$ cat src/rtl/mem_prefetch_unit.sv
// Instruction prefetch FIFO with one outstanding fetch, plus an independent single-access data port.
// A fetch starts one cycle after a free slot is seen, a data access one cycle after its request; both hold the bus until ack.
module mem_prefetch_unit #(
    parameter int                   DATA_SIZE  = 32,
    parameter int                   FIFO_DEPTH = 4,
    parameter logic [DATA_SIZE-1:0] RESET_ADDR = '0
) (
    input  logic                 clock,
    input  logic                 reset,
    input  logic                 flush,
    input  logic [DATA_SIZE-1:0] flush_pc,
    input  logic                 inst_pop,
    output logic                 inst_valid,
    output logic [31:0]          inst,
    output logic [DATA_SIZE-1:0] inst_pc,
    input  logic                 rd_data_mem,
    input  logic                 wr_data_mem,
    output logic [DATA_SIZE-1:0] data_mem_dat,
    output logic                 data_done,
    output logic                 busy,
    output logic                 inst_mem_en,
    output logic [DATA_SIZE-1:0] inst_mem_addr,
    input  logic                 inst_mem_ack,
    input  logic [31:0]          inst_mem_rd_dat,
    output logic                 data_mem_en,
    output logic                 data_mem_we,
    input  logic                 data_mem_ack,
    input  logic [DATA_SIZE-1:0] data_mem_rd_dat
);

    localparam int PTR_W = $clog2(FIFO_DEPTH);
    localparam int CNT_W = PTR_W + 1;
    localparam logic [CNT_W-1:0] DEPTH_C = CNT_W'(FIFO_DEPTH);

    typedef enum logic [1:0] {FETCH_IDLE, FETCH_REQ, FETCH_DISCARD} fetch_state_e;
    typedef enum logic {DATA_IDLE, DATA_ACCESS} data_state_e;

    fetch_state_e         fstate_q, fstate_d;
    data_state_e          dstate_q, dstate_d;
    logic [DATA_SIZE-1:0] fetch_pc_q, fetch_pc_d;
    logic [DATA_SIZE-1:0] fetch_addr_q, fetch_addr_d;
    logic [CNT_W-1:0]     count_q, count_d;
    logic [PTR_W-1:0]     wr_ptr_q, wr_ptr_d;
    logic [PTR_W-1:0]     rd_ptr_q, rd_ptr_d;
    logic                 data_we_q, data_we_d;
    logic [DATA_SIZE-1:0] data_dat_q, data_dat_d;
    logic                 data_done_q, data_done_d;
    logic [DATA_SIZE-1:0] fifo_pc_q   [FIFO_DEPTH];
    logic [31:0]          fifo_inst_q [FIFO_DEPTH];

    logic push;
    logic pop;
    logic data_req;

    // A flush always wins: an acked word arriving with it is never written.
    assign push     = (fstate_q == FETCH_REQ) && inst_mem_ack && !flush;
    assign pop      = inst_pop && (count_q != '0) && !flush;
    assign data_req = rd_data_mem || wr_data_mem;

    // Fetch FSM
    always_ff @(posedge clock) begin
        if (reset) fstate_q <= FETCH_IDLE;
        else       fstate_q <= fstate_d;
    end

    // Only pops can happen while a fetch is in flight, so a free slot now is still free at ack.
    always_comb begin
        fstate_d = fstate_q;
        case (fstate_q)
            FETCH_IDLE:    if (!flush && ((count_q + CNT_W'(push)) < DEPTH_C)) fstate_d = FETCH_REQ;
            FETCH_REQ:     if (inst_mem_ack) fstate_d = FETCH_IDLE;
                           else if (flush)   fstate_d = FETCH_DISCARD;
            FETCH_DISCARD: if (inst_mem_ack) fstate_d = FETCH_IDLE;
            default:       fstate_d = FETCH_IDLE;
        endcase
    end

    always_comb begin
        inst_mem_en   = (fstate_q != FETCH_IDLE);
        inst_mem_addr = fetch_addr_q;
        inst_valid    = (count_q != '0);
        inst          = '0;
        inst_pc       = '0;
        if (inst_valid) begin
            inst    = fifo_inst_q[rd_ptr_q];
            inst_pc = fifo_pc_q[rd_ptr_q];
        end
    end

    // Data FSM
    always_ff @(posedge clock) begin
        if (reset) dstate_q <= DATA_IDLE;
        else       dstate_q <= dstate_d;
    end

    always_comb begin
        dstate_d = dstate_q;
        case (dstate_q)
            DATA_IDLE:   if (data_req) dstate_d = DATA_ACCESS;
            DATA_ACCESS: if (data_mem_ack) dstate_d = DATA_IDLE;
            default:     dstate_d = DATA_IDLE;
        endcase
    end

    always_comb begin
        data_mem_en  = (dstate_q == DATA_ACCESS);
        busy         = (dstate_q == DATA_ACCESS);
        data_mem_we  = (dstate_q == DATA_ACCESS) && data_we_q;
        data_mem_dat = data_dat_q;
        data_done    = data_done_q;
    end

    // Datapath next-state
    always_comb begin
        fetch_pc_d   = fetch_pc_q;
        fetch_addr_d = fetch_addr_q;
        count_d      = count_q + CNT_W'(push) - CNT_W'(pop);
        wr_ptr_d     = wr_ptr_q + PTR_W'(push);
        rd_ptr_d     = rd_ptr_q + PTR_W'(pop);
        if (flush) begin
            fetch_pc_d = flush_pc;
            count_d    = '0;
            wr_ptr_d   = '0;
            rd_ptr_d   = '0;
        end else if (push) begin
            fetch_pc_d = fetch_pc_q + DATA_SIZE'(4);
        end
        // The bus address is latched at launch so it stays put through a discard.
        if ((fstate_q == FETCH_IDLE) && (fstate_d == FETCH_REQ)) fetch_addr_d = fetch_pc_q;

        data_we_d   = data_we_q;
        data_dat_d  = data_dat_q;
        data_done_d = 1'b0;
        if ((dstate_q == DATA_IDLE) && data_req) data_we_d = wr_data_mem;
        if ((dstate_q == DATA_ACCESS) && data_mem_ack) begin
            data_done_d = 1'b1;
            if (!data_we_q) data_dat_d = data_mem_rd_dat;
        end
    end

    always_ff @(posedge clock) begin
        if (reset) begin
            fetch_pc_q   <= RESET_ADDR;
            fetch_addr_q <= '0;
            count_q      <= '0;
            wr_ptr_q     <= '0;
            rd_ptr_q     <= '0;
            data_we_q    <= 1'b0;
            data_dat_q   <= '0;
            data_done_q  <= 1'b0;
        end else begin
            fetch_pc_q   <= fetch_pc_d;
            fetch_addr_q <= fetch_addr_d;
            count_q      <= count_d;
            wr_ptr_q     <= wr_ptr_d;
            rd_ptr_q     <= rd_ptr_d;
            data_we_q    <= data_we_d;
            data_dat_q   <= data_dat_d;
            data_done_q  <= data_done_d;
        end
    end

    always_ff @(posedge clock) begin
        if (push) begin
            fifo_pc_q[wr_ptr_q]   <= fetch_pc_q;
            fifo_inst_q[wr_ptr_q] <= inst_mem_rd_dat;
        end
    end

endmodule

$ cat config.mk
export PLATFORM = asap7
export DESIGN_NAME = mem_prefetch_unit
export DESIGN_NICKNAME = d
export VERILOG_FILES = /design/src/rtl/mem_prefetch_unit.sv
export SDC_FILE = /design/constraint.sdc
export NUM_CORES = 1
export LEC_CHECK = 0
export BUFFER_PORTS_ARGS = -buffer_cell BUFx4_ASAP7_75t_R
export CELL_PAD_IN_SITES_DETAIL_PLACEMENT = 1
export CELL_PAD_IN_SITES_GLOBAL_PLACEMENT = 1
export CORE_MARGIN = 1
export CORE_UTILIZATION = 40
export CORNER = WC
export CTS_CLUSTER_DIAMETER = 20
export DETAILED_ROUTE_END_ITERATION = 6
export PLACE_DENSITY_LB_ADDON = 0.15
export SYNTH_ARGS = -nofsm -noshare
export SYNTH_HDL_FRONTEND = slang
export SYNTH_SLANG_ARGS = --single-unit
$ cat constraint.sdc
# times in ps, capacitances in fF
create_clock -name clock -period 621 [get_ports clock]
set_clock_uncertainty 10 [all_clocks]
set_input_delay 62.1 -clock clock [delete_from_list [all_inputs] [get_ports clock]]
set_output_delay 62.1 -clock clock [all_outputs]
set_load 0.5 [all_outputs]
$ cat asap7_excerpts/config.mk
# Some lines of asap7/config.mk
# A value set with ?= is a default, which the design's own settings replace.
export DONT_USE_CELLS          = *x1p*_ASAP7* *xp*_ASAP7*
export DONT_USE_CELLS          += SDF* ICG*
export IO_PLACER_H             ?= M4
export IO_PLACER_V             ?= M5
export MIN_ROUTING_LAYER       ?= M2
export MIN_CLK_ROUTING_LAYER   ?= M4
export MAX_ROUTING_LAYER       ?= M7
$ cat asap7_excerpts/tech.lef
# Some lines of asap7/lef/asap7_tech_1x_201209.lef
LAYER M2
  TYPE ROUTING ;
  DIRECTION HORIZONTAL ;
  WIDTH 0.018 ;
  PITCH 0.045 0.036 ;
END M2
LAYER M3
  TYPE ROUTING ;
  DIRECTION VERTICAL ;
  PITCH 0.036 ;
  WIDTH 0.018 ;
END M3
LAYER M4
  TYPE ROUTING ;
  DIRECTION HORIZONTAL ;
  PITCH 0.048 ;
  WIDTH 0.024 ;
END M4
LAYER M5
  TYPE ROUTING ;
  DIRECTION VERTICAL ;
  PITCH 0.048 ;
  WIDTH 0.024 ;
END M5
LAYER M6
  TYPE ROUTING ;
  DIRECTION HORIZONTAL ;
  PITCH 0.064 ;
  WIDTH 0.032 ;
END M6
LAYER M7
  TYPE ROUTING ;
  DIRECTION VERTICAL ;
  PITCH 0.064 ;
  WIDTH 0.032 ;
  TYPE ROUTING ;
  DIRECTION VERTICAL ;
END M7
# Some lines of asap7/lef/asap7sc7p5t_28_R_1x_220121a.lef
SITE asap7sc7p5t
  CLASS CORE ;
  SIZE 0.054 BY 0.270 ;
END asap7sc7p5t
$ cat asap7_excerpts/setRC.tcl
# Some lines of asap7/setRC.tcl
# kohm/um and fF/um, for estimates until the routed wires are extracted.
set_layer_rc -layer M2 -resistance 4.62311E-02 -capacitance 1.84542E-01
set_layer_rc -layer M3 -resistance 3.63251E-02 -capacitance 1.53955E-01
set_layer_rc -layer M4 -resistance 2.03083E-02 -capacitance 1.89434E-01
set_layer_rc -layer M5 -resistance 1.93005E-02 -capacitance 1.71593E-01
set_layer_rc -layer M6 -resistance 1.18619E-02 -capacitance 1.76146E-01
set_layer_rc -layer M7 -resistance 1.25311E-02 -capacitance 1.47030E-01
set_wire_rc -signal -resistance 3.23151E-02 -capacitance 1.73323E-01
set_wire_rc -clock -resistance 5.13971E-02 -capacitance 1.44549E-01
$ cat asap7_excerpts/cells.lib
/* Parts of the Liberty data used for synthesis and timing (excerpt, values as in the source).
   Cells: for some kinds of gate, the type with the most total area after synthesis (run 1). It also
   covers part of the worst setup path after layout (run 1). Some of that path's arcs have their
   delay table, with only the index points near the path's slews and loads. Further tables are
   examples, with their first few index points only. Units and nominal conditions, the same in each
   file, are given once. Other cells, attributes and tables are omitted. */
/* asap7/lib/NLDM/asap7sc7p5t_AO_RVT_SS_nldm_211120.lib.gz */
library (asap7sc7p5t_AO_RVT_SS_nldm_211120) {
  delay_model : table_lookup;
  capacitive_load_unit (1,ff);
  leakage_power_unit : "1pW";
  time_unit : "1ps";
  voltage_unit : "1V";
  nom_temperature : 100;
  nom_voltage : 0.63;
  operating_conditions (PVT_0P63V_100C) {
    process : 1;
    temperature : 100;
    voltage : 0.63;
  }
  cell (AO21x1_ASAP7_75t_R) {
    area : 0.08748;
    leakage_power () {
      value : 1595.57;
    }
    pin (Y) {
      direction : output;
      function : "(A1 * A2) + (B)";
      max_capacitance : 46.08;
    }
    pin (A1) {
      direction : input;
      capacitance : 0.514506;
      rise_capacitance : 0.514506;
      fall_capacitance : 0.50706;
    }
    pin (A2) {
      direction : input;
      capacitance : 0.528252;
      rise_capacitance : 0.528014;
      fall_capacitance : 0.528252;
    }
    pin (B) {
      direction : input;
      capacitance : 0.529141;
      rise_capacitance : 0.525341;
      fall_capacitance : 0.529141;
    }
  }
}
/* asap7/lib/NLDM/asap7sc7p5t_INVBUF_RVT_SS_nldm_220122.lib.gz */
library (asap7sc7p5t_INVBUF_RVT_SS_nldm_211120) {
  lu_table_template (delay_template_7x7_x1) {
    variable_1 : input_net_transition;
    variable_2 : total_output_net_capacitance;
  }
  cell (BUFx2_ASAP7_75t_R) {
    area : 0.0729;
    leakage_power () {
      value : 1885.9;
    }
    pin (Y) {
      direction : output;
      function : "A";
      max_capacitance : 92.16;
    }
    pin (A) {
      direction : input;
      capacitance : 0.5065;
      rise_capacitance : 0.5065;
      fall_capacitance : 0.506375;
    }
  }
  cell (BUFx4_ASAP7_75t_R) {
    area : 0.10206;
    pin (Y) {
      direction : output;
      function : "A";
      max_capacitance : 184.32;
      timing () {
        related_pin : "A";
        timing_sense : positive_unate;
        timing_type : combinational;
        cell_fall (delay_template_7x7_x1) {
          index_1 ("10, 20, 40");
          index_2 ("2.88, 5.76");
          values ( \
            "41.3493, 46.899", \
            "44.8485, 50.4083", \
            "52.3152, 57.8161" \
          );
        }
      }
    }
    pin (A) {
      direction : input;
      capacitance : 0.511385;
      rise_capacitance : 0.511385;
      fall_capacitance : 0.510635;
    }
  }
  cell (BUFx6f_ASAP7_75t_R) {
    area : 0.1458;
    pin (Y) {
      direction : output;
      function : "A";
      max_capacitance : 184.32;
      timing () {
        related_pin : "A";
        timing_sense : positive_unate;
        timing_type : combinational;
        cell_fall (delay_template_7x7_x1) {
          index_1 ("20, 40, 80");
          index_2 ("46.08, 92.16");
          values ( \
            "66.8814, 104.484", \
            "73.7153, 111.175", \
            "84.6795, 122.125" \
          );
        }
      }
    }
    pin (A) {
      direction : input;
      capacitance : 1.11924;
      rise_capacitance : 1.11924;
      fall_capacitance : 1.11802;
    }
  }
}
/* asap7/lib/NLDM/asap7sc7p5t_OA_RVT_SS_nldm_211120.lib.gz */
library (asap7sc7p5t_OA_RVT_SS_nldm_211120) {
  lu_table_template (delay_template_7x7_x1) {
    variable_1 : input_net_transition;
    variable_2 : total_output_net_capacitance;
  }
  cell (OA211x2_ASAP7_75t_R) {
    area : 0.11664;
    leakage_power () {
      value : 2244.72;
    }
    pin (Y) {
      direction : output;
      function : "(A1 * B * C) + (A2 * B * C)";
      max_capacitance : 92.16;
      timing () {
        related_pin : "A2";
        timing_sense : positive_unate;
        timing_type : combinational;
        cell_fall (delay_template_7x7_x1) {
          index_1 ("40, 80, 160");
          index_2 ("1.44, 2.88");
          values ( \
            "58.2497, 64.3504", \
            "70.5449, 76.6304", \
            "88.66, 95.2225" \
          );
        }
      }
    }
    pin (A1) {
      direction : input;
      capacitance : 0.452518;
      rise_capacitance : 0.450054;
      fall_capacitance : 0.452518;
    }
    pin (A2) {
      direction : input;
      capacitance : 0.481403;
      rise_capacitance : 0.481403;
      fall_capacitance : 0.480953;
    }
    pin (B) {
      direction : input;
      capacitance : 0.364942;
      rise_capacitance : 0.364942;
      fall_capacitance : 0.359935;
    }
    pin (C) {
      direction : input;
      capacitance : 0.375156;
      rise_capacitance : 0.375156;
      fall_capacitance : 0.368269;
    }
  }
  cell (OA21x2_ASAP7_75t_R) {
    area : 0.10206;
    pin (Y) {
      direction : output;
      function : "(A1 * B) + (A2 * B)";
      max_capacitance : 92.16;
      timing () {
        related_pin : "A1";
        timing_sense : positive_unate;
        timing_type : combinational;
        cell_fall (delay_template_7x7_x1) {
          index_1 ("20, 40");
          index_2 ("1.44, 2.88");
          values ( \
            "39.8877, 45.1951", \
            "44.634, 49.9064" \
          );
        }
      }
    }
    pin (A1) {
      direction : input;
      capacitance : 0.513005;
      rise_capacitance : 0.508331;
      fall_capacitance : 0.513005;
    }
    pin (A2) {
      direction : input;
      capacitance : 0.542924;
      rise_capacitance : 0.542924;
      fall_capacitance : 0.542145;
    }
    pin (B) {
      direction : input;
      capacitance : 0.531608;
      rise_capacitance : 0.531608;
      fall_capacitance : 0.525547;
    }
  }
}
/* asap7/lib/NLDM/asap7sc7p5t_SEQ_RVT_SS_nldm_220123.lib */
library (asap7sc7p5t_SEQ_RVT_SS_nldm_220123) {
  lu_table_template (delay_template_7x7) {
    variable_1 : input_net_transition;
    variable_2 : total_output_net_capacitance;
  }
  power_lut_template (passive_power_template_7x1) {
    variable_1 : input_transition_time;
  }
  cell (DFFHQNx1_ASAP7_75t_R) {
    area : 0.2916;
    leakage_power () {
      value : 3148.24;
    }
    pin (QN) {
      direction : output;
      function : "IQN";
      max_capacitance : 46.08;
    }
    pin (CLK) {
      direction : input;
      capacitance : 0.446638;
      rise_capacitance : 0.446567;
      fall_capacitance : 0.446638;
      internal_power () {
        when : "(!D * !QN)";
        fall_power (passive_power_template_7x1) {
          index_1 ("5, 10, 20");
          values ( \
            "0.451302, 0.449199, 0.445102" \
          );
        }
      }
    }
    pin (D) {
      direction : input;
      capacitance : 0.524726;
      rise_capacitance : 0.524726;
      fall_capacitance : 0.518657;
    }
    ff (IQN,IQNN) {
      clocked_on : "CLK";
      next_state : "!D";
    }
  }
  cell (DFFHQNx3_ASAP7_75t_R) {
    area : 0.32076;
    pin (QN) {
      direction : output;
      function : "IQN";
      max_capacitance : 92.16;
      timing () {
        related_pin : "CLK";
        timing_sense : non_unate;
        timing_type : rising_edge;
        cell_fall (delay_template_7x7) {
          index_1 ("20, 40, 80");
          index_2 ("5.76, 11.52");
          values ( \
            "127.128, 145.661", \
            "134.066, 152.595", \
            "144.758, 163.283" \
          );
        }
      }
    }
    pin (CLK) {
      direction : input;
      capacitance : 0.447474;
      rise_capacitance : 0.447474;
      fall_capacitance : 0.446853;
    }
    pin (D) {
      direction : input;
      capacitance : 0.52504;
      rise_capacitance : 0.52504;
      fall_capacitance : 0.518945;
    }
    ff (IQN,IQNN) {
      clocked_on : "CLK";
      next_state : "!D";
    }
  }
}
/* asap7/lib/NLDM/asap7sc7p5t_SIMPLE_RVT_SS_nldm_211120.lib.gz */
library (asap7sc7p5t_SIMPLE_RVT_SS_nldm_211120) {
  power_lut_template (power_template_7x7_x1) {
    variable_1 : input_transition_time;
    variable_2 : total_output_net_capacitance;
  }
  cell (NAND2x1_ASAP7_75t_R) {
    area : 0.08748;
    leakage_power () {
      value : 1019.9;
    }
    pin (Y) {
      direction : output;
      function : "(!A) + (!B)";
      max_capacitance : 46.08;
      internal_power () {
        related_pin : "B";
        rise_power (power_template_7x7_x1) {
          index_1 ("5, 10, 20");
          index_2 ("0.72, 1.44, 2.88");
          values ( \
            "0.154834, 0.159677, 0.1632", \
            "0.148475, 0.154539, 0.158739", \
            "0.143537, 0.146808, 0.152931" \
          );
        }
      }
    }
    pin (A) {
      direction : input;
      capacitance : 0.924899;
      rise_capacitance : 0.924899;
      fall_capacitance : 0.89242;
    }
    pin (B) {
      direction : input;
      capacitance : 0.924444;
      rise_capacitance : 0.924352;
      fall_capacitance : 0.924444;
    }
  }
}
The excerpt's cells in the synthesized netlist (run 1)
{"cell": "DFFHQNx1", "n": 364, "total_area_um2": 106.142}
{"cell": "NAND2x1", "n": 286, "total_area_um2": 25.019}
{"cell": "OA211x2", "n": 203, "total_area_um2": 23.678}
{"cell": "OA21x2", "n": 166, "total_area_um2": 16.942}
{"cell": "BUFx2", "n": 232, "total_area_um2": 16.913}
{"cell": "AO21x1", "n": 136, "total_area_um2": 11.897}
{"cell": "BUFx6f", "n": 4, "total_area_um2": 0.583}
{"cell": "other types (26)", "n": 625, "total_area_um2": 49.820}
{"cell": "total", "n": 2016, "total_area_um2": 250.995}

Worst setup path after layout (run 1), arc by arc
Extracted parasitics: loads include the wires, and delays are computed at the effective capacitance, not at the whole load.
{"block": "layout_path_start", "path_type": "register to output", "launch_clock_arrival_ps": 131.5}
{"cell": "DFFHQNx3", "pins": "CLK -> QN", "edge_in_out": "rise -> fall", "wire_delay_in_ps": 0.0, "input_slew_ps": 21.4, "fanout": 8, "load_cap_fF": 7.95, "arc_delay_ps": 134.2, "out_arrival_ps": 265.7}
{"cell": "BUFx6f", "pins": "A -> Y", "edge_in_out": "fall -> fall", "wire_delay_in_ps": 0.6, "input_slew_ps": 74.2, "fanout": 60, "load_cap_fF": 50.46, "arc_delay_ps": 67.8, "out_arrival_ps": 334.1}
{"cell": "OA211x2", "pins": "A2 -> Y", "edge_in_out": "fall -> fall", "wire_delay_in_ps": 38.7, "input_slew_ps": 155.2, "fanout": 1, "load_cap_fF": 0.60, "arc_delay_ps": 83.8, "out_arrival_ps": 456.5}
{"cell": "OA21x2", "pins": "A1 -> Y", "edge_in_out": "fall -> fall", "wire_delay_in_ps": 0.0, "input_slew_ps": 25.2, "fanout": 1, "load_cap_fF": 0.66, "arc_delay_ps": 38.2, "out_arrival_ps": 494.8}
{"cell": "BUFx4", "pins": "A -> Y", "edge_in_out": "fall -> fall", "wire_delay_in_ps": 0.1, "input_slew_ps": 15.5, "fanout": 1, "load_cap_fF": 0.60, "arc_delay_ps": 38.9, "out_arrival_ps": 533.7}
{"block": "layout_path_end", "t_arrival_ps": 533.8, "t_required_ps": 548.9, "slack_ps": 15.1}

==> results of run 1 <==
## cell families after synthesis
family	share of synthesized area, %
buf+inv	11.15
flops	42.29
simple gates	20.39
xor+xnor	0.3834
compound gates	25.79
## cell type report
| class | count | area [sq um] |
|---|---|---|
| clock buffer | 37 | 8.806 |
| clock inverter | 4 | 0.3208 |
| fill | 4020 | 331.0 |
| sequential | 364 | 106.2 |
| tap | 184 | 5.365 |
| multi-input combinational | 1188 | 116.9 |
| inverter | 216 | 9.506 |
| timing repair buffer | 479 | 43.01 |
## state kept, by name (all words and copies together), names as in the netlist, 2 cells and up
signal,count
count_q,3
data_mem_dat,32
fetch_pc_q,32
fifo_inst_q,128
fifo_pc_q,128
fstate_q,2
inst_mem_addr,32
rd_ptr_q,2
wr_ptr_q,2
## repair_timing
item                                    in CTS  in global routing
setup buffers                                2                  0
hold buffers                               160                 19
pin swaps                                    0                  0
cloned                                       0                  0
endpoints found under the setup margin      38                  1
endpoints found under the hold margin      196                 19
## cells in the mapped netlist
| cell | count | share of area, % |
|---|---|---|
| BUFx6f_ASAP7_75t_R | 4 | 0.23 |
| NAND2x1_ASAP7_75t_R | 286 | 10 |
| NAND3x1_ASAP7_75t_R | 1 | 0.064 |
| NOR2x1_ASAP7_75t_R | 89 | 3.1 |
| AO21x1_ASAP7_75t_R | 136 | 4.7 |
| OA211x2_ASAP7_75t_R | 203 | 9.4 |
| AO31x2_ASAP7_75t_R | 1 | 0.093 |
| OAI21x1_ASAP7_75t_R | 11 | 0.51 |
| BUFx2_ASAP7_75t_R | 232 | 6.7 |
| DFFHQNx1_ASAP7_75t_R | 364 | 42 |
| AOI211x1_ASAP7_75t_R | 1 | 0.070 |
| OR2x4_ASAP7_75t_R | 1 | 0.046 |
| AO22x1_ASAP7_75t_R | 12 | 0.63 |
| OR4x2_ASAP7_75t_R | 1 | 0.046 |
| BUFx3_ASAP7_75t_R | 12 | 0.42 |
| AOI22x1_ASAP7_75t_R | 2 | 0.12 |
| OR2x2_ASAP7_75t_R | 2 | 0.070 |
| AND2x2_ASAP7_75t_R | 124 | 4.3 |
| XOR2x2_ASAP7_75t_R | 1 | 0.064 |
| AO32x1_ASAP7_75t_R | 9 | 0.42 |
| AOI21x1_ASAP7_75t_R | 62 | 2.9 |
| OR3x1_ASAP7_75t_R | 33 | 1.2 |
| NOR3x1_ASAP7_75t_R | 3 | 0.19 |
| OR5x1_ASAP7_75t_R | 3 | 0.14 |
| XNOR2x2_ASAP7_75t_R | 5 | 0.32 |
| INVx1_ASAP7_75t_R | 216 | 3.8 |
| AND3x1_ASAP7_75t_R | 18 | 0.63 |
| OA31x2_ASAP7_75t_R | 1 | 0.087 |
| OR4x1_ASAP7_75t_R | 11 | 0.45 |
| OA21x2_ASAP7_75t_R | 166 | 6.7 |
| OAI22x1_ASAP7_75t_R | 1 | 0.058 |
| OR5x2_ASAP7_75t_R | 1 | 0.052 |
| AND4x1_ASAP7_75t_R | 4 | 0.16 |
## critical path: stages (launching register included)
cell                  delay [ps]
DFFHQNx3_ASAP7_75t_R         134
BUFx6f_ASAP7_75t_R            68
OA211x2_ASAP7_75t_R           84
OA21x2_ASAP7_75t_R            38
BUFx4_ASAP7_75t_R             39
## metrics by stage
step | instance area (sq um) | util, % | setup TNS (ps) | hold WS (ps)
after floorplan | 251.0 | - | 0 | 56.01
after global placement | 267.7 | 43.11 | 0 | 70.63
after detailed placement | 267.7 | 43.11 | 0 | 71.47
after CTS | 288.7 | 46.48 | 0 | 0.04587
after global routing | 290.1 | 46.71 | -0.6080 | 0.03507
final | 290.1 | 46.71 | 0 | 8.426
## routing by layer
layer,up-vias,GRT usage (%)
M4,140,2.493
M2,9824,24.09
M1,7053,-
M3,684,19.11
M6,0,0
M7,-,0
M5,0,1.524
## final timing paths
| check | startpoint | endpoint | cells past startpoint |
|---|---|---|---|
| setup / recovery | rd_ptr_q[0]$_SDFF_PP0_ | inst_pc[21] | 4 |
| hold / removal | data_mem_rd_dat[29] | data_mem_dat[29]$_SDFFE_PP0P_ | 3 |
| setup reg to reg | fstate_q[0]$_SDFF_PP0_ | fifo_inst_q[2][21]$_DFFE_PP_ | 6 |
| hold reg to reg | fifo_pc_q[2][4]$_DFFE_PP_ | fifo_pc_q[2][4]$_DFFE_PP_ | 1 |
## power groups by stage
stage	Combinational, uW	Sequential, uW	Clock, uW
floorplan	152	665	0
global placement	187	669	0
global route	216	654	449
detailed placement	189	669	0
finish	204	652	424
CTS	204	652	432
==> results summary, run 1 <==
The top-level I/O count came out at 238. The count of unresolved DRC violations after routing is 0. The half-perimeter wire length after placement came out at 3793 um. The number of sinks driven by the clock tree is 364. For this configuration, the core starts out at a cell density of 40.41%. The worst-margin pin slew came out at 251.3 ps. In the layout the commonest cells are DFFHQNx1_ASAP7_75t_R (362), NAND2x1_ASAP7_75t_R (286), BUFx4_ASAP7_75t_R (237). The post-route fraction of the period consumed by the critical path came out at 97.56%.

TritonCTS created 23 clock buffers. The number of rows created at floorplan is 92. The leading cell type in the layout, fill and taps excluded is DFFHQNx1_ASAP7_75t_R. The M2 routed wirelength after detailed routing is 2698 um.

The last weighted congestion value of the routability-driven placer is 0.5529. The standard cell core area is 621.1 sq um. The minimum setup slack among reg-to-reg paths came out at 91 ps.

Dividing the detail-routed via count by the number of cells gives 7.161. Setup repair after global routing could not meet its margin everywhere. STA classifies the critical path startpoint as a flip-flop. STA puts the critical path data arrival time at 534 ps. The count of buffers from port buffering is 237. The clock tree from TritonCTS is built. The CTS clock-pin slew for the worst setup and hold paths is 23 ps. The average size of a mapped cell came out at 0.1245 sq um. The synthesized cell area came out at 251.0 sq um. The critical path in this run is classified as flip-flop to primary output. For this run, the number of Yosys warnings is 1. The worst slack at placement came out at 104.4 ps. The first global-routing pass estimated 9214 um of wire.

The vertical die dimension is 27.05 um. In this run the worst path has a maximum fanout of 60. The later-pin clock latency in the skew report is 133 ps. The clock share of power came out at 33.1%. The post-synth net total came out at 2,120.

The number of antenna-violating nets in the routed design is 0. The unique cell type count in the Yosys netlist is 33. The tightest min-delay check is of the primary input to flip-flop type. In the final design database the tool counted 2,376 nets. The area growth from synthesis to final layout is 15.57%.

Signal routing reaches up to M5. The amount of wire on M3 after detailed routing is 2798 um. Post-CTS repair changed the size of 0 cells. Synthesis inferred 364 register bits. Synthesis handed over a netlist of 2,016 instances. The detailed-routed wire length on M4 came out at 410 um.

The flow ran to the end, and the final reports show no timing, DRC or antenna violations. The via count of the first global-routing pass is 17,104. The max-slew violation total from the final report is 0. The root buffer cell chosen for the clock tree is BUFx8_ASAP7_75t_R. The share of synthesized area occupied by flip-flops and latches came out at 42.29%. The largest net degree at the start of global routing is 78. Of the total power, combinational logic draws 16.0%. The all-layer global routing usage is 9.690%. The worst supply voltage drop on vdd is 0.001717 V.

The area of the die came out at 731.6 sq um. The leakage power summed over all cells came out at 4.126 uW. The final routed wirelength across all metal layers is 6036 um.

The cell-internal power came out at 974.5 uW. STA puts the critical path data required time at 549 ps. The share of cells above drive strength 1 is 45.02%. After global routing the overflow that remains totals 0.

The cell count after placement is 2,250. The share of power burned in registers is 50.9%. The maximum clock rate is 1651 MHz. The depth of the CTS H-tree is 1. The repair_antennas step left the layout with diodes totalling 0. The final number of hold-violating endpoints came out at 0. The per-cell routed wire length came out at 2.442 um.

Power comes to 1280 uW. The horizontal die dimension is 27.05 um. Across the run, the number of max-cap violations was 0.

Dividing total power by cell area gives a power density of 4414 nW/um^2. The switching power came out at 301.8 uW. The final count of negative-setup-slack endpoints came out at 0. The number of detailed-route iterations in the first pass is 4.

Excluding fillers, the count of instances in the completed layout stands at 2,472. The DRC violation total after the first TritonRoute iteration came out at 329. The routed via count came out at 17,701.

The maximum root-to-sink buffer count is 3. The worst max-slew margin expressed relative to the limit is 21.46%. The kind of end point of the critical path is a primary output.

In this run switching power makes up 23.57% of total power. For the finished layout, the period the worst path requires is 605.9 ps. Once routing completed, OpenROAD measured the worst setup slack at 15.14 ps.
No activity file was read; power rests on OpenSTA's default activity.
==> run 2: changes to the inputs <==
- CORE_ASPECT_RATIO: default -> 0.9
==> results summary, run 2 (synthesis results as in run 1) <==
The run finished with clean final reports. The max-slew violation total from the final report came to 0. The kind of end point of the critical path is a primary output. The share of total power dissipated in sequential elements is 50.0%.

STA classifies the critical path startpoint as a flip-flop. The required time of the worst setup path is 549 ps. The endpoint arrival time on the critical path is 531 ps. The post-route total power came out at 1303 uW. The post-route fraction of the period consumed by the critical path came out at 97.11%. Once routing completed, OpenROAD measured the worst setup slack at 17.98 ps. Max-cap violations in this run came to 0. The share of total power dissipated in the clock network is 34.0%. The amount of wire on M3 after detailed routing is 2937 um. For this run, the top clock speed supported by timing is 1658 MHz. The combinational cell fraction of total power came out at 16.0%. The average vias per placed instance came out at 7.162. IR analysis of the VDD net gives a maximum drop of 0.002272 V.

The worst max-slew margin expressed relative to the limit is 25.59%. The all-layer global routing usage is 9.888%. The congestion estimate from routability-driven global placement came to 0.5558. The maximum root-to-sink buffer count came out at 3. The leading cell type in the layout, fill and taps excluded is DFFHQNx1_ASAP7_75t_R. The total stage count of the critical path came out at 4. The top-level I/O count is 238. The leakage power summed over all cells came out at 4.116 uW. After global routing the overflow that remains totals 0. The cell-internal power is 994.0 uW. The hold path depth is 3. The post-layout instance count excluding filler cells came out at 2,500. Summed over all nets, the switching power comes to 304.6 uW. The per-cell routed wire length is 2.481 um. The final count of negative-setup-slack endpoints came out at 0.

The DRC violation total after the first TritonRoute iteration came out at 353. The count of unresolved DRC violations after routing is 0. The worst min-delay path category is primary input to flip-flop. The setup TNS is 0 ps.

The buffers plus inverters on the worst setup path is 2. The cell count after placement came out at 2,279. The CTS clock-pin slew for the worst setup and hold paths is 23 ps. The wire length of the first global-routing pass is 9323 um. CTS placed an instance of BUFx8_ASAP7_75t_R at the clock tree root. The later-pin clock latency in the skew report is 133 ps. Buffers placed on the I/O ports in this run total 237. The detailed router placed 17,904 vias in this run. The via count of the first global-routing pass is 17,054. The area of the die is 731.8 sq um. The net count reported at finish is 2,371.

The final hold slack is 9.187 ps. Along the worst path, the maximum fanout reaches 60. Setup repair after global routing could not meet its margin everywhere. The post-route minimum period is 603.0 ps. The number of sinks driven by the clock tree came out at 364. The worst setup path is of the flip-flop to primary output kind. The critical path's largest stage delay is 137 ps.

The number of antenna cells inserted came out at 0. The clock tree from TritonCTS is built. Traced cell by cell, the critical path runs through BUFx8 > OA211x2 > OA21x2 > BUFx4.

The horizontal die dimension is 28.40 um. The critical path's top delay family is flip-flops. Of the cells placed in the final design, the portion with a size suffix greater than 1 is 44.87%. The number of rows created at floorplan is 87.

The switching portion of total power came out at 23.38%. The half-perimeter wire length after placement is 4054 um. The final number of hold-violating endpoints is 0. The M2 routed wirelength after detailed routing came out at 2685 um. The area growth from synthesis to final layout is 15.93%. The initial utilization of the core area, before any placement, comes to 40.55%. The worst slack at placement came out at 96.01 ps. The detailed-routed wire length on M4 is 411 um. The depth of the CTS H-tree came out at 1. The standard cell core area is 619.0 sq um. The power per unit of standard cell area came out at 4477 nW/um^2. The CTS buffer count is 22. The count of filler cells inserted in the layout is 4,060. The largest net degree at the start of global routing came out at 68.

The slowest library cell on the worst path is DFFHQNx3_ASAP7_75t_R. In the final layout, the registers with the most flip-flops are fifo_inst_q x128, fifo_pc_q x128. The number of cells on the worst reg-to-reg path came out at 5. In the layout the commonest cells are DFFHQNx1_ASAP7_75t_R (362), NAND2x1_ASAP7_75t_R (286), BUFx4_ASAP7_75t_R (237). The vertical die dimension came out at 25.76 um. The number of antenna-violating nets in the routed design is 0. Summed over all layers, the routed wires come to 6202 um. For the pin with the worst max-slew slack, the measured transition is 238.1 ps.

The number of detailed-route iterations in the first pass came out at 4.
[run 2: cell count changes in the layout (fill, tap and decap cells not counted), sizes merged]
cell,previous run,this run
INV,220,218
BUF,516,512
[run 2: worst paths after layout]
kind,end,slack (ps),from
setup / recovery,inst_pc[0],18,rd_ptr_q[0]$_SDFF_PP0_
hold / removal,data_mem_dat[22]$_SDFFE_PP0P_,9,data_mem_rd_dat[22]
setup reg to reg,fetch_pc_q[31]$_SDFFE_PP0P_,91,fetch_pc_q[16]$_SDFFE_PP0P_
hold reg to reg,fifo_pc_q[2][25]$_DFFE_PP_,71,fifo_pc_q[2][25]$_DFFE_PP_
[run 2: final cells by class]
type	instances	area [sq um]	area share (%)
clock buffers	37	9.477	3.257
clock inverters	2	0.1458	0.05011
inverters	216	9.550	3.282
multi-input cells	1188	116.9	40.16
flip-flops and latches	364	106.2	36.50
well taps	218	6.357	2.185
repair buffers	475	42.40	14.57
[run 2: routing by layer]
layer / up-vias / track usage, % / part of all wire (%)
M1: 7042 / - / -
M7: - / 0 / 0
M3: 724 / 19.78 / 47
M2: 9985 / 24.24 / 43
M4: 153 / 2.421 / 6.6
M5: 0 / 1.730 / 2.7
M6: 0 / 0 / 0
[run 2: stage by stage]
stage	util (%)	cell area (sq um)
detailed placement	43.28	267.9
floorplan	-	251.0
finish	47.01	291.0
global placement	43.28	267.9
CTS	46.82	289.8
global route	47.01	291.0
[run 2: power groups by stage]
stage,Combinational (uW),Sequential (uW),Clock (uW)
final,208,652,443
after global routing,220,654,465
after CTS,208,652,450
after detailed placement,193,670,0
after global placement,192,669,0
after floorplan,152,665,0
[run 2: repair_timing]
| item | CTS | global route |
|---|---|---|
| setup buffers | 0 | 1 |
| hold buffers | 167 | 14 |
| gates resized for setup | 5 | 2 |
| hold endpoints to repair | 196 | 14 |
| endpoints found under the setup margin | 64 | 64 |
[run 2: worst reg2reg max path, stage by stage, from the launching register on]
cell and delay (ps):
DFFHQNx1_ASAP7_75t_R 111, OR4x1_ASAP7_75t_R 105, OR4x1_ASAP7_75t_R 107, OR4x1_ASAP7_75t_R 95
OA211x2_ASAP7_75t_R 64, OA21x2_ASAP7_75t_R 37
==> run 3: changes to the inputs <==
- REMOVE_ABC_BUFFERS: default -> 1
==> results summary, run 3 (synthesis results as in run 1) <==
The run finished with clean final reports. The last weighted congestion value of the routability-driven placer came out at 0.5562. The worst supply voltage drop on vdd came out at 0.002444 V.

The total grt overflow is 0. The buffers plus inverters on the worst setup path came out at 2. The minimum setup slack among reg-to-reg paths is 84 ps. The critical path's largest stage delay came out at 135 ps. Clock-pin slew was measured on the worst setup and hold paths at 23 ps. The critical path's top delay family is buffers and inverters. The count of buffers from port buffering came out at 237. Setup repair after global routing could not meet its margin everywhere. The max-slew violation total from the final report is 0. The depth of the CTS H-tree came out at 1.

The category of the critical setup timing path is flip-flop to primary output. The standard cell core area is 619.0 sq um. The final hold slack is 6.588 ps. CTS placed an instance of BUFx8_ASAP7_75t_R at the clock tree root. The worst max-slew margin expressed relative to the limit is 26.18%. At the worst endpoint, the required time is 549 ps. The worst path in the final design needs a cycle of 605.2 ps, including I/O delays and setup.

After detailed routing, the average wire length per cell comes to 2.464 um. The worst setup path is captured at a primary output. Leaving out fill and tap cells, the most frequent cell in the layout is DFFHQNx1_ASAP7_75t_R. The routed via count came out at 17,988. The number of rows created at floorplan came out at 87. The maximum fanout along the worst path is 35. The count of unresolved DRC violations after routing came out at 0. The number of cells on the worst reg-to-reg path came out at 7. In this run the remaining antenna-violating nets after routing total 0. The source of the worst register-to-register timing path is fstate_q[0]$_SDFF_PP0_. The max-cap violation count came out at 0. The signal on the critical path passes through BUFx4 > OA211x2 > OA21x2 > BUFx4. The leakage power summed over all cells is 4.106 uW.

The cell count after placement came out at 2,278. The number of detailed-route iterations in the first pass is 5. The DRC violation total after the first TritonRoute iteration is 354. The largest net degree at the start of global routing is 72. The slowest library cell on the worst path is DFFHQNx3_ASAP7_75t_R. The destination of the worst hold path is data_mem_dat[23]$_SDFFE_PP0P_. The final number of hold-violating endpoints was 0. The die covers 731.8 sq um. The worst min-delay path category is primary input to flip-flop. The top-level I/O count came out at 238. The post-route fraction of the period consumed by the critical path came out at 97.45%. The hold path depth came out at 3.

The wire length of the first global-routing pass is 9357 um. The all-layer global routing usage is 9.877%. The startpoint identified for the worst hold timing path is data_mem_rd_dat[23]. The number of antenna cells inserted came out at 0. The die is 28.40 um wide.

The setup TNS is 0 ps. For the pin with the worst max-slew slack, the measured transition is 236.2 ps. The net count reported at finish is 2,371. The largest registers in the layout are fifo_inst_q x128, fifo_pc_q x128. The later-pin clock latency in the skew report is 134 ps. The library cells used most frequently in the layout, excluding fill and tap cells, are DFFHQNx1_ASAP7_75t_R (362), NAND2x1_ASAP7_75t_R (286), BUFx4_ASAP7_75t_R (238). The final routed wirelength across all metal layers came out at 6158 um. The final count of negative-setup-slack endpoints came out at 0. Of the cells placed in the final design, the portion with a size suffix greater than 1 is 44.85%. Counting along the longest clock path gives a buffer depth of 3.

The share of the core filled with cells came out at 46.89%. The terminus of the critical flop-to-flop path is fetch_pc_q[16]$_SDFFE_PP0P_. The die is 25.76 um tall. The count of filler cells inserted in the layout came out at 4,065. In this run, CTS created clock tree buffers numbering 23. The critical path launch point type is a flip-flop.

The half-perimeter wire length after placement is 3918 um. The post-layout instance count excluding filler cells is 2,499. The endpoint arrival time on the critical path is 533 ps. The via count of the first global-routing pass is 17,475. The power per unit of standard cell area came out at 4386 nW/um^2. The clock tree from TritonCTS is built. The starting density of the core is 40.55%. The average vias per placed instance is 7.198.

The area growth from synthesis to final layout came out at 15.64%. The most numerous cell type found on the critical path is BUFx4_ASAP7_75t_R. The number of sinks driven by the clock tree came out at 364. The maximum clock rate is 1652 MHz.
## run 3: worst max-delay path by stage
stage	endpoint	start	cells past startpoint	slack, ps
2_1_floorplan	inst[0]	rd_ptr_q[0]$_SDFF_PP0_	2	-1078
3_3_place_gp	inst_pc[13]	rd_ptr_q[1]$_SDFF_PP0_	4	90
3_5_place_dp	inst_pc[11]	rd_ptr_q[1]$_SDFF_PP0_	4	88
4_1_cts	inst_pc[6]	rd_ptr_q[0]$_SDFF_PP0_	6	11
5_1_grt	inst_pc[6]	rd_ptr_q[0]$_SDFF_PP0_	6	-6
6_report	inst_pc[17]	rd_ptr_q[0]$_SDFF_PP0_	4	16
## run 3: cell type report
| type | count | area [sq um] | area share, % |
|---|---|---|---|
| Multi-Input combinational cell | 1188 | 116.9 | 40.26 |
| Clock inverter | 3 | 0.2187 | 0.07535 |
| Tap cell | 218 | 6.357 | 2.190 |
| Timing Repair Buffer | 474 | 42.52 | 14.65 |
| Inverter | 216 | 9.550 | 3.290 |
| Clock buffer | 36 | 8.544 | 2.944 |
| Sequential cell | 364 | 106.2 | 36.59 |
## run 3: stage by stage
| stage | total power, uW | worst slack, ps | instance area (sq um) |
|---|---|---|---|
| after floorplan | 810.5 | -1078 | 232.4 |
| after global placement | 857.1 | 90.05 | 268.0 |
| after detailed placement | 858.9 | 87.95 | 268.0 |
| after CTS | 1280 | 10.88 | 289.0 |
| after global routing | 1310 | -6.344 | 290.2 |
| final | 1273 | 15.82 | 290.2 |
## run 3: routing by layer
layer / vias up / part of all wire, % / routed length, um / GRT usage (%)
M1: 7041 / - / - / -
M2: 10036 / 43 / 2639 / 23.79
M3: 724 / 48 / 2926 / 20.16
M4: 183 / 6.3 / 385 / 2.051
M5: 4 / 3.3 / 206 / 2.012
M6: 0 / 0 / 0 / 0
M7: - / 0 / 0 / 0
## run 3: what timing repair did
item / 4_1_cts / 5_1_grt
gates resized for setup: 7 / 2
hold endpoints to repair: 195 / 15
setup endpoints to repair: 64 / 19
hold buffers: 165 / 15
setup buffers: 1 / 1
## run 3: report_power, final
group / switching, uW / internal (uW)
clock: 193 / 222
combinational: 74.1 / 127
sequential: 34.1 / 617
## run 3: worst min-delay path, delay by kind of cell
family / cells / cell delay [ps]
compound gates: 1 / 47
buf+inv: 2 / 60
